<file path="config.mk">
export PLATFORM = ihp-sg13g2
export DESIGN_NAME = mod_updown_counter
export DESIGN_NICKNAME = d
export VERILOG_FILES = /design/src/rtl/mod_updown_counter.sv
export SDC_FILE = /design/constraint.sdc
export NUM_CORES = 1
export LEC_CHECK = 0
export ABC_AREA = 1
export BUFFER_PORTS_ARGS = -buffer_cell sg13g2_buf_1
export CAP_MARGIN = 10
export CORE_AREA = 20 20 83 86
export DETAILED_ROUTE_END_ITERATION = 8
export DIE_AREA = 0 0 103 106
export PLACE_DENSITY = 0.3
export SLEW_MARGIN = 20
export SYNTH_ARGS = -nofsm -noshare
export SYNTH_HDL_FRONTEND = slang
export SYNTH_SLANG_ARGS = --single-unit
</file>
<file path="constraint.sdc">
create_clock -name Clk -period 1.1 [get_ports Clk]
set_input_delay 0.22 -clock Clk [delete_from_list [all_inputs] [get_ports Clk]]
set_output_delay 0.22 -clock Clk [all_outputs]
set_load 0.02 [all_outputs]
</file>
<file path="src/rtl/mod_updown_counter.sv">
// Purpose: parametrised modulo-MODULUS up/down counter with clear, saturating load and cascade carry.
// Latency: Count and Err update one Clk edge after inputs are sampled; Carry and Zero are combinational.
// Backpressure: none; En (or an upstream Carry) is the only throttle, and the counter holds while it is low.
module mod_updown_counter #(
  parameter int WIDTH   = 3,
  parameter int MODULUS = 8
) (
  input  logic             Clk,
  input  logic             Rst,
  input  logic             En,
  input  logic             Dir,
  input  logic             Clr,
  input  logic             Load,
  input  logic [WIDTH-1:0] LoadVal,
  output logic [WIDTH-1:0] Count,
  output logic             Carry,
  output logic             Zero,
  output logic             Err
);

  // Terminal count; with MODULUS == 2**WIDTH this is all-ones and nothing is out of range.
  localparam logic [WIDTH-1:0] MAXV = WIDTH'(MODULUS - 1);

  logic             load_oor;
  logic             at_max;
  logic             at_zero;
  logic [WIDTH-1:0] nxt_up;
  logic [WIDTH-1:0] nxt_dn;
  logic [WIDTH-1:0] nxt_load;

  assign load_oor = (LoadVal > MAXV);
  assign at_max   = (Count == MAXV);
  assign at_zero  = (Count == '0);

  // Next-value candidates; any state above MAXV (only reachable through X/upset) steps to 0.
  always_comb begin
    nxt_up   = '0;
    nxt_dn   = '0;
    nxt_load = LoadVal;
    if (Count < MAXV) begin
      nxt_up = Count + WIDTH'(1);
    end
    if (at_zero) begin
      nxt_dn = MAXV;
    end else if (Count <= MAXV) begin
      nxt_dn = Count - WIDTH'(1);
    end
    if (load_oor) begin
      nxt_load = MAXV;
    end
  end

  // Count register: clear beats load beats count; reset is asynchronous.
  always_ff @(posedge Clk or negedge Rst) begin
    if (!Rst) begin
      Count <= '0;
    end else if (Clr) begin
      Count <= '0;
    end else if (Load) begin
      Count <= nxt_load;
    end else if (En) begin
      Count <= Dir ? nxt_up : nxt_dn;
    end
  end

  // Err flags an out-of-range load for exactly one cycle; a clear on the same edge masks it.
  always_ff @(posedge Clk or negedge Rst) begin
    if (!Rst) begin
      Err <= 1'b0;
    end else begin
      Err <= Load & ~Clr & load_oor;
    end
  end

  // Carry marks the cycle whose edge wraps the counter, so the next stage advances on that same edge.
  assign Carry = En & ~Clr & ~Load & ((Dir & at_max) | (~Dir & at_zero));
  assign Zero  = at_zero;

endmodule

</file>
Word level (Yosys, flattened, before mapping)
Index checks and enable logic that the tools add are counted.
{"block": "totals", "ff_bits": 3, "input_bits": 9, "output_inout_bits": 6, "elab_cells": 22}
{"block": "op_classes", "addsub": 2, "n_lt_le_gt_ge": 1, "n_eq_ne": 1, "muxes": 6, "bitwise_logic": 9, "n_reduce_logical": 2}
{"cell": "3-bit two-way mux", "n": 6}
{"cell": "1-bit bitwise AND", "n": 5}
{"cell": "3-bit by 1-bit adder with 3-bit output, second input constant", "n": 1}
{"cell": "3-bit equality test, second input constant", "n": 1}
{"cell": "3-bit zero test", "n": 1}
{"cell": "3-bit less-than comparator, second input constant", "n": 1}
{"cell": "1-bit NOT", "n": 3}
{"cell": "3-bit nonzero test", "n": 1}
{"cell": "3-bit by 1-bit subtractor with 3-bit output, second input constant", "n": 1}
{"cell": "1-bit bitwise OR", "n": 1}

Depth between registers and ports, before layout
Gate-level depths: netlist of run 1.
{"block": "logic_depth", "depth_word": 6, "depth_mapped": 7, "mapped_depth_nobuf": 7}

Least setup slack after synthesis of run 1
Ideal clock, no wire load.
{"block": "synth_path", "path_type": "register to output", "startpoint": "register Count[0]", "endpoint": "output Carry", "arrival_ns": 0.704, "t_required_ns": 0.880, "path_slack_ns": 0.176, "path_stages_with_launch": 3, "path_buffers": 0, "path_cell_list": "dfrbpq_1 > nand3_1 > a221oi_1"}
{"block": "synth_via", "elab_chain_len": 4, "elab_cells_between_ends": 6, "cone_classes": "1 x eq/ne; 4 x bitwise; 1 x reduce/logical"}
{"item": "start, declared", "line": "15", "source": "output logic [WIDTH-1:0] Count,"}
{"item": "start signal, assigned", "line": "60", "source": "Count <= nxt_load;"}
{"item": "start signal, assigned", "line": "62", "source": "Count <= Dir ? nxt_up : nxt_dn;"}
{"item": "3-bit equality test or 3-bit zero test (tied branches)", "line": "32, 33"}
{"item": "1-bit bitwise AND", "line": "76", "source": "assign Carry = En & ~Clr & ~Load & ((Dir & at_max) | (~Dir & at_zero));"}
{"item": "1-bit bitwise OR *", "line": "76"}
{"item": "1-bit bitwise AND *", "line": "76"}
{"item": "end, declared", "line": "16", "source": "output logic Carry,"}
Mark *: on every way between the ends. The rest lies on a longest branch, timed or not.

Final worst setup path of run 1
Same ends and word-level chain as after synthesis.

==> flow_metrics.py, run 1 <==
metrics = {
    "final_layout": {
        "stdcell_count": 61,
        "area_growth_pct": 29.3,
        "reg.largest.list": "Count (3)",
        "nets": 71,
        "largest_register_ffs": 3,
        "regMostFlops": "Count",
        "num_antenna_cells": 0,
        "final_util": 0.159,
        "drive_above_1_share": 0.0984,
    },
    "timing": {
        "slew-limit-headroom": 0.951,
        "period_minus_slack_ns": 1.03,
        "drv_slew": 0,
        "fin_crit_sh": 0.932,
        "setup_viol": 0,
        "fmax_mhz": 975,
        "max_slew.worst_pin.slew_ns": 0.122,
        "fin_worst_skew_ns": 0.00151,
        "rsz0062_at_grt": "no",
        "fin_tns_setup_ns": 0,
        "drv_fanout": 0,
        "hold_violations": 0,
    },
    "global_routing": {
        "grt_util_metal2": 0.0409,
        "gr-max-usage-layer": "Metal2",
        "grt_pass1_vias": 321,
        "grt_start_max_net_pins": 7,
        "gr-total-overflow": 0,
        "gr-usage-metal4": 0,
        "grt_use_metal3": 0.0273,
        "grt_pass1_wl_um": 1880,
        "antenna_found_initial": 0,
        "grt_usage": 0.0166,
    },
    "die": {
        "tap_cells": 0,
        "num_rows": 16,
        "die_area_mm2": 0.0109,
        "ios": 15,
        "core_area_mm2": 0.00377,
        "die_w_um": 103,
        "start_util": 0.123,
        "dieHeight_um": 106,
    },
    "critical_path": {
        "cp.arrival_ns": 0.81,
        "r2r-start": "Count[0]$_DFFE_PN0P_",
        "path_max_fanout": 6,
        "worst-setup-path-type": "flop to primary output",
        "cp-start-kind": "flop",
        "startpoint": "Count[0]$_DFFE_PN0P_",
        "cp_data_required_time_ns": 0.88,
        "critPathCapture": "Carry",
        "r2r_cells": 6,
        "rr_endpoint": "Count[2]$_DFFE_PN0P_",
        "regToRegSetupSlack_ns": 0.29,
        "endpoint_kind": "primary output",
    },
    "yosys": {
        "synth-seq-cells": 3,
        "netlist_area_um2": 464,
        "ys_seq_area_frac": 0.316,
        "ys_types": 14,
        "synth-xor-area-share": 0,
        "synth_comb_area_leader": "simple AND/OR/NAND/NOR gates",
        "synth_nets": 52,
        "muxShareOfSynthArea": 0,
        "synth_cells": 43,
        "synth_area_leader_cell": "dfrbpq_1",
        "synth_compound_area_frac": 0.129,
        "ys_warn_count": 1,
        "synth-simple-area-share": 0.418,
        "synth_area_leaders": "dfrbpq_1, nand2_1, inv_1, nand3_1, o21ai_1",
        "yosysTopAreaCellShare": 0.316,
        "avgSynthCellArea_um2": 10.8,
    },
    "drt": {
        "drc": 0,
        "viasPerCell": 4.56,
        "ant_nets": 0,
        "vias": 278,
        "wl_per_cell_um": 19.6,
        "drt_iter0_markers": 6,
        "drt_wl_total_um": 1200,
        "drt_pass1_iterations": 2,
    },
    "clocking": {
        "clock_latency_ns": 0.13,
        "numCtsBuffers": 3,
        "cts_tree": "built",
        "htreeDepth": 1,
        "cts_buffer_depth": 2,
        "cts_root_buffer": "buf_2",
        "clkTransAtPathRegs_ns": 0.03,
        "cts_sinks": 3,
    },
    "placed_design": {
        "place_inst": 55,
        "place.gp.congestion": 0.496,
        "portBuffers": 13,
        "hpwl_um": 1040,
    },
    "flow_run": {
        "cap_violations": 0,
    },
    "pwr": {
        "vdd_drop_max_mv": 1.84,
        "cellLeakagePower_nw": 196,
        "powerDensity_mw_per_mm2": 540,
    },
    "run_status": {
        "run_status": "complete, no violations",
    },
    "worst_hold_path": {
        "hold_path.class": "primary input to asynchronous set/reset pin",
    },
}
[kinds of logic (layout without fill, tap and decap cells)]
family          Yosys count  in the layout
simple gates             23             23
buf+inv                  10             28
compound gates            6              6
flops                     3              3
other cells               1              1
[stage by stage]
step | power [mW] | worst slack (ns) | area (um^2) | hold slack [ns]
after global placement | 0.237 | 0.0903 | 552 | 0.341
after detailed placement | 0.236 | 0.0989 | 552 | 0.342
after CTS | 0.328 | 0.00556 | 584 | 0.302
after floorplan | 0.210 | 0.176 | 464 | 0.317
final | 0.324 | 0.0747 | 601 | 0.301
after global routing | 0.348 | 0.00473 | 601 | 0.302
[how the worst min path moves through the flow]
stage	startpoint	to	slack, ns
after floorplan	Rst	Count[0]$_DFFE_PN0P_	0.32
after CTS	Rst	Count[2]$_DFFE_PN0P_	0.30
after global routing	Rst	Count[2]$_DFFE_PN0P_	0.30
after global placement	Count[2]$_DFFE_PN0P_	Count[2]$_DFFE_PN0P_	0.34
after detailed placement	Count[2]$_DFFE_PN0P_	Count[2]$_DFFE_PN0P_	0.34
final	Rst	Count[2]$_DFFE_PN0P_	0.30
[cells in the final DEF (no fill, tap or decap)]
cell / synthesis / final
buf_1: 1 / 14
nand2_1: 11 / 11
inv_1: 9 / 10
nand3_1: 5 / 5
o21ai_1: 4 / 4
buf_2: 0 / 4
dfrbpq_1: 3 / 3
nand2b_1: 3 / 3
nor2_2: 1 / 1
nor2_1: 1 / 1
a221oi_1: 1 / 1
nand3b_1: 1 / 1
a21oi_1: 1 / 1
nand2_2: 1 / 1
tielo: 1 / 1
[what timing repair did]
action                                  in CTS  in global routing
endpoints found under the setup margin       0                  1
hold buffers                                 0                  0
setup buffers                                0                  2
hold endpoints to repair                     0                  0
gates resized for setup                      0                  1
[routing by layer]
metal   share of wire  routed length [um]  vias up
Metal5              0                   0        -
Metal1              -                   -      169
Metal2           0.54                 648      109
Metal3           0.46                 546        0
Metal4              0                   0        0
[cell usage after synthesis]
cell / count
nand2b_1: 3
nand2_2: 1
buf_1: 1
nor2_1: 1
tielo: 1
dfrbpq_1: 3
nor2_2: 1
a221oi_1: 1
nand3_1: 5
nand3b_1: 1
o21ai_1: 4
a21oi_1: 1
inv_1: 9
nand2_1: 11
[critical path, cell delays in order (launching register included)]
cell and delay (ns):
dfrbpq_1 0.22, nor2_2 0.10, nand2_1 0.08, a221oi_1 0.13
buf_2 0.14
[final cells by class]
cell class              instances  area [um^2]
fillers                       301         3170
multi-input cells              29          254
flip-flops and latches          3          147
repair buffers                 15          111
inverters                       9         49.0
clock buffers                   3         27.2
tie cells                       1         7.26
clock inverters                 1         5.44
[power by group]
group,total (mW),internal [mW],switching (mW)
combinational,0.0681,0.0267,0.0414
clock,0.0893,0.0558,0.0333
sequential,0.167,0.159,0.00793
total,0.324,0.241,0.0826
Power figures use the tool's default switching activity.
==> run 2, diff against run 1 <==
--- a/config.mk
+++ b/config.mk
@@ -11,6 +11,7 @@
 export CORE_AREA = 20 20 83 86
 export DETAILED_ROUTE_END_ITERATION = 8
 export DIE_AREA = 0 0 103 106
+export GPL_TIMING_DRIVEN = 0
 export PLACE_DENSITY = 0.3
 export SLEW_MARGIN = 20
 export SYNTH_ARGS = -nofsm -noshare
==> run 2 against run 1 <==
Compared with the run above: utilization is 0.24 points higher; critical path depth is 1 lower; final cell count is 1.6% higher; sequential share of layout area is 0.066 points lower; critical endpoint unchanged.
==> flow_metrics.py, run 2 (synthesized netlist as in run 1, its figures left out) <==
metrics = {
    "run_status": {
        "run_status": "complete, no violations",
    },
    "clocking": {
        "clock_latency_ns": 0.13,
        "clkTransAtPathRegs_ns": 0.03,
        "cts_sinks": 3,
        "cts_tree": "built",
        "cts_buffer_depth": 2,
        "htreeDepth": 1,
        "cts_root_buffer": "buf_2",
        "numCtsBuffers": 3,
    },
    "die": {
        "die_area_mm2": 0.0109,
        "start_util": 0.123,
        "dieHeight_um": 106,
        "ios": 15,
        "num_rows": 16,
        "tap_cells": 0,
        "core_area_mm2": 0.00377,
        "die_w_um": 103,
    },
    "critical_path": {
        "cp-start-kind": "flop",
        "endpoint_kind": "primary output",
        "path_max_fanout": 5,
        "cp_data_required_time_ns": 0.88,
        "path_cells": "nand3_1 -> a221oi_1 -> buf_2",
        "cpLargestDelayFamily": "flip-flops",
        "cp.arrival_ns": 0.81,
        "max_stage_delay_ns": 0.22,
        "worstPathBufferInverterCount": 1,
        "crit_path_top_delay_cell": "dfrbpq_1",
        "worst-setup-path-type": "flop to primary output",
    },
    "worst_hold_path": {
        "hold_path.class": "primary input to asynchronous set/reset pin",
    },
    "pwr": {
        "powerDensity_mw_per_mm2": 538,
        "fin_total_pwr_uw": 328,
        "p_clk_frac": 0.272,
        "cellLeakagePower_nw": 197,
        "comb_power_share": 0.217,
        "vdd_drop_max_mv": 3.40,
        "sw_frac_of_total": 0.255,
        "p_sw_uw": 83.8,
        "p_seq_frac": 0.511,
        "internal_power_uw": 244,
    },
    "global_routing": {
        "grt_usage": 0.0172,
        "grt_pass1_wl_um": 1930,
        "grt_pass1_vias": 315,
        "antenna_found_initial": 0,
        "gr-total-overflow": 0,
        "grt_start_max_net_pins": 7,
    },
    "final_layout": {
        "final_common_cell": "buf_1",
        "nets": 72,
        "largest_register_ffs": 3,
        "reg.largest.list": "Count (3)",
        "drive_above_1_share": 0.113,
        "final_cell_mix": "buf_1, nand2_1, inv_1",
        "area_growth_pct": 31.3,
        "regMostFlops": "Count",
        "num_antenna_cells": 0,
    },
    "placed_design": {
        "hpwl_um": 1030,
        "place.gp.congestion": 0.495,
        "portBuffers": 13,
    },
    "drt": {
        "ant_nets": 0,
        "drt_pass1_iterations": 2,
        "wl_per_cell_um": 19.1,
        "drc": 0,
        "drt_wl_total_um": 1180,
        "vias": 293,
        "viasPerCell": 4.73,
        "drt_iter0_markers": 8,
    },
    "timing": {
        "period_minus_slack_ns": 1.03,
        "rsz0062_at_grt": "no",
        "drv_fanout": 0,
        "hold_violations": 0,
        "drv_slew": 0,
        "slew-limit-headroom": 0.953,
        "fin_tns_setup_ns": 0,
        "fin_crit_sh": 0.932,
        "max_slew.worst_pin.slew_ns": 0.119,
        "fin_worst_skew_ns": 0.000710,
        "setup_viol": 0,
        "fmax_mhz": 975,
    },
    "flow_run": {
        "cap_violations": 0,
    },
}
[run 2: power groups by stage]
stage | combinational (mW) | clock [mW] | sequential (mW)
CTS | 0.0688 | 0.0925 | 0.167
global route | 0.0812 | 0.103 | 0.169
global placement | 0.0686 | 0 | 0.169
floorplan | 0.0384 | 0 | 0.172
detailed placement | 0.0687 | 0 | 0.168
finish | 0.0711 | 0.0892 | 0.168
[run 2: area by class of cell]
type / count / area (um^2)
plain buffers: 1 / 7.26
clock buffers: 3 / 27.2
clock inverters: 1 / 5.44
fillers: 287 / 3160
inverters: 9 / 49.0
multi-input cells: 29 / 254
flip-flops and latches: 3 / 149
tie cells: 1 / 7.26
repair buffers: 15 / 111
[run 2: path summary, 6_finish.rpt]
path / from / endpoint / slack [ns] / depth (start not counted)
worst min register to register: Count[2]$_DFFE_PN0P_ / Count[2]$_DFFE_PN0P_ / 0.33 / 2
min in group Clk: Clr / Count[0]$_DFFE_PN0P_ / 0.33 / 4
max in group asynchronous: Rst / Count[1]$_DFFE_PN0P_ / 0.78 / 1
worst max register to register: Count[1]$_DFFE_PN0P_ / Count[2]$_DFFE_PN0P_ / 0.33 / 7
worst min-delay path: Rst / Count[0]$_DFFE_PN0P_ / 0.30 / 1
worst max-delay path: Count[1]$_DFFE_PN0P_ / Carry / 0.07 / 3
[run 2: metal layers]
layer,global-route usage,wire length [um],up-vias
Metal1,-,-,174
Metal2,0.0428,629,119
Metal5,0,0,-
Metal4,0,0,0
Metal3,0.0283,555,0
[run 2: repair_timing]
item,4_1_cts,5_1_grt
setup buffers,0,2
hold buffers,0,0
gates resized for setup,0,2
hold endpoints to repair,0,0
endpoints found under the setup margin,0,1
[run 2: through the flow]
stage	util	instances	hold WS, ns	cell area, um^2	worst slack (ns)
5_1_grt	0.162	62	0.292	610	0.0236
6_report	0.162	62	0.298	610	0.0747
3_3_place_gp	0.148	56	0.332	559	0.0958
4_1_cts	0.157	60	0.299	591	0.00860
2_1_floorplan	-	43	0.317	464	0.176
3_5_place_dp	0.148	56	0.327	559	0.0987
==> run 3, diff against run 2 <==
==> constraint.sdc (replaced) <==
create_clock -name Clk -period 1 [get_ports Clk]
set_input_delay 0.2 -clock Clk [delete_from_list [all_inputs] [get_ports Clk]]
set_output_delay 0.2 -clock Clk [all_outputs]
set_load 0.02 [all_outputs]
==> run 3 against run 2 <==
Compared with the run above: utilization up 0.19 points; die area unchanged; clock power up 10%; global-route usage about the same; sequential share of layout area about the same; non-clock buffer count unchanged; clock skew about the same; sequential cell count unchanged; sequential power up 11%; via count down 0.34%; final cell count unchanged; critical path type unchanged.
==> flow_metrics.py, run 3 (synthesized netlist as in run 1, its figures left out) <==
metrics = {
    "final_layout": {
        "drive_above_1_share": 0.161,
        "final_common_cell": "buf_1",
        "area_growth_pct": 32.8,
        "largest_register_ffs": 3,
        "nets": 72,
        "regMostFlops": "Count",
        "final_cell_mix": "buf_1, nand2_1, inv_1",
        "num_antenna_cells": 0,
        "reg.largest.list": "Count (3)",
    },
    "timing": {
        "slew-limit-headroom": 0.954,
        "fin_worst_skew_ns": 0.000575,
        "fmax_mhz": 1060,
        "max_slew.worst_pin.slew_ns": 0.116,
        "drv_slew": 0,
        "hold_violations": 0,
        "fin_tns_setup_ns": 0,
        "fin_crit_sh": 0.940,
        "setup_viol": 0,
        "fin_ws_ns": 0.0605,
        "drv_fanout": 0,
        "period_minus_slack_ns": 0.940,
        "rsz0062_at_grt": "no",
    },
    "clocking": {
        "cts_sinks": 3,
        "cts_buffer_depth": 2,
        "hold_buffers": 0,
        "cts_tree": "built",
        "htreeDepth": 1,
        "clkTransAtPathRegs_ns": 0.03,
        "cts_root_buffer": "buf_2",
        "clock_latency_ns": 0.13,
        "numCtsBuffers": 3,
    },
    "drt": {
        "vias": 292,
        "drt_iter0_markers": 14,
        "wl_per_cell_um": 19.5,
        "viasPerCell": 4.71,
        "drt_pass1_iterations": 2,
        "drc": 0,
        "ant_nets": 0,
        "drt_wl_total_um": 1210,
    },
    "pwr": {
        "cellLeakagePower_nw": 196,
        "vdd_drop_max_mv": 3.73,
        "powerDensity_mw_per_mm2": 589,
    },
    "global_routing": {
        "grt_pass1_wl_um": 1990,
        "gr-total-overflow": 0,
        "antenna_found_initial": 0,
        "grt_usage": 0.0177,
        "grt_start_max_net_pins": 7,
        "grt_pass1_vias": 324,
    },
    "critical_path": {
        "worst-setup-path-type": "flop to primary output",
        "path_max_fanout": 6,
        "cp.arrival_ns": 0.74,
        "cp-start-kind": "flop",
        "endpoint_kind": "primary output",
        "cp_data_required_time_ns": 0.80,
    },
    "placed_design": {
        "portBuffers": 13,
        "hpwl_um": 1030,
        "dp_slack_ns": 0.0387,
        "place.gp.congestion": 0.495,
    },
    "run_status": {
        "run_status": "complete, no violations",
    },
    "die": {
        "die_area_mm2": 0.0109,
        "start_util": 0.123,
        "num_rows": 16,
        "ios": 15,
        "dieHeight_um": 106,
        "die_w_um": 103,
        "core_area_mm2": 0.00377,
        "tap_cells": 0,
    },
    "worst_hold_path": {
        "hold_path.class": "primary input to asynchronous set/reset pin",
    },
    "flow_run": {
        "cap_violations": 0,
    },
}
run 3: worst max-delay path, cell delays in order, from the launching register on:
cell	delay, ns
dfrbpq_2	0.21
nand3_1	0.10
a221oi_1	0.16
buf_2	0.14
run 3: final timing paths:
path,startpoint,end,slack [ns],cells after the start
min reg2reg,Count[1]$_DFFE_PN0P_,Count[1]$_DFFE_PN0P_,0.32,2
max,Count[0]$_DFFE_PN0P_,Carry,0.06,3
min,Rst,Count[0]$_DFFE_PN0P_,0.28,1
max reg2reg,Count[0]$_DFFE_PN0P_,Count[2]$_DFFE_PN0P_,0.23,7
min in group Clk,Clr,Count[0]$_DFFE_PN0P_,0.30,4
max in group asynchronous,Rst,Count[1]$_DFFE_PN0P_,0.70,1
run 3: final cells by class:
| type | count | area [um^2] |
|---|---|---|
| fillers | 289 | 3160 |
| tie cells | 1 | 7.26 |
| repair buffers | 15 | 111 |
| flip-flops and latches | 3 | 151 |
| clock buffers | 3 | 27.2 |
| clock inverters | 1 | 5.44 |
| plain buffers | 1 | 7.26 |
| inverters | 9 | 50.8 |
| multi-input cells | 29 | 258 |
run 3: through the flow:
| stage | cell area (um^2) | cells | hold slack (ns) | total power, mW | util |
|---|---|---|---|---|---|
| detailed placement | 559 | 56 | 0.327 | 0.261 | 0.148 |
| finish | 617 | 62 | 0.278 | 0.363 | 0.163 |
| global placement | 559 | 56 | 0.332 | 0.261 | 0.148 |
| floorplan | 464 | 43 | 0.297 | 0.231 | - |
| global route | 617 | 62 | 0.272 | 0.391 | 0.163 |
| CTS | 610 | 62 | 0.279 | 0.365 | 0.162 |
run 3: layer usage:
layer / vias up / track usage / wire length [um]
Metal5: - / 0 / 0
Metal4: 0 / 0 / 0
Metal3: 0 / 0.0290 / 549
Metal2: 119 / 0.0441 / 658
Metal1: 173 / - / -
run 3: report_power, final:
group / switching, mW / internal [mW]
clock: 0.0367 / 0.0614
combinational: 0.0480 / 0.0309
sequential: 0.00888 / 0.177
total: 0.0935 / 0.269
run 3: what timing repair did:
action | CTS | global route
resized for setup | 2 | 3
setup endpoints to repair | 1 | 1
setup buffers | 2 | 0
pin swaps | 2 | 1
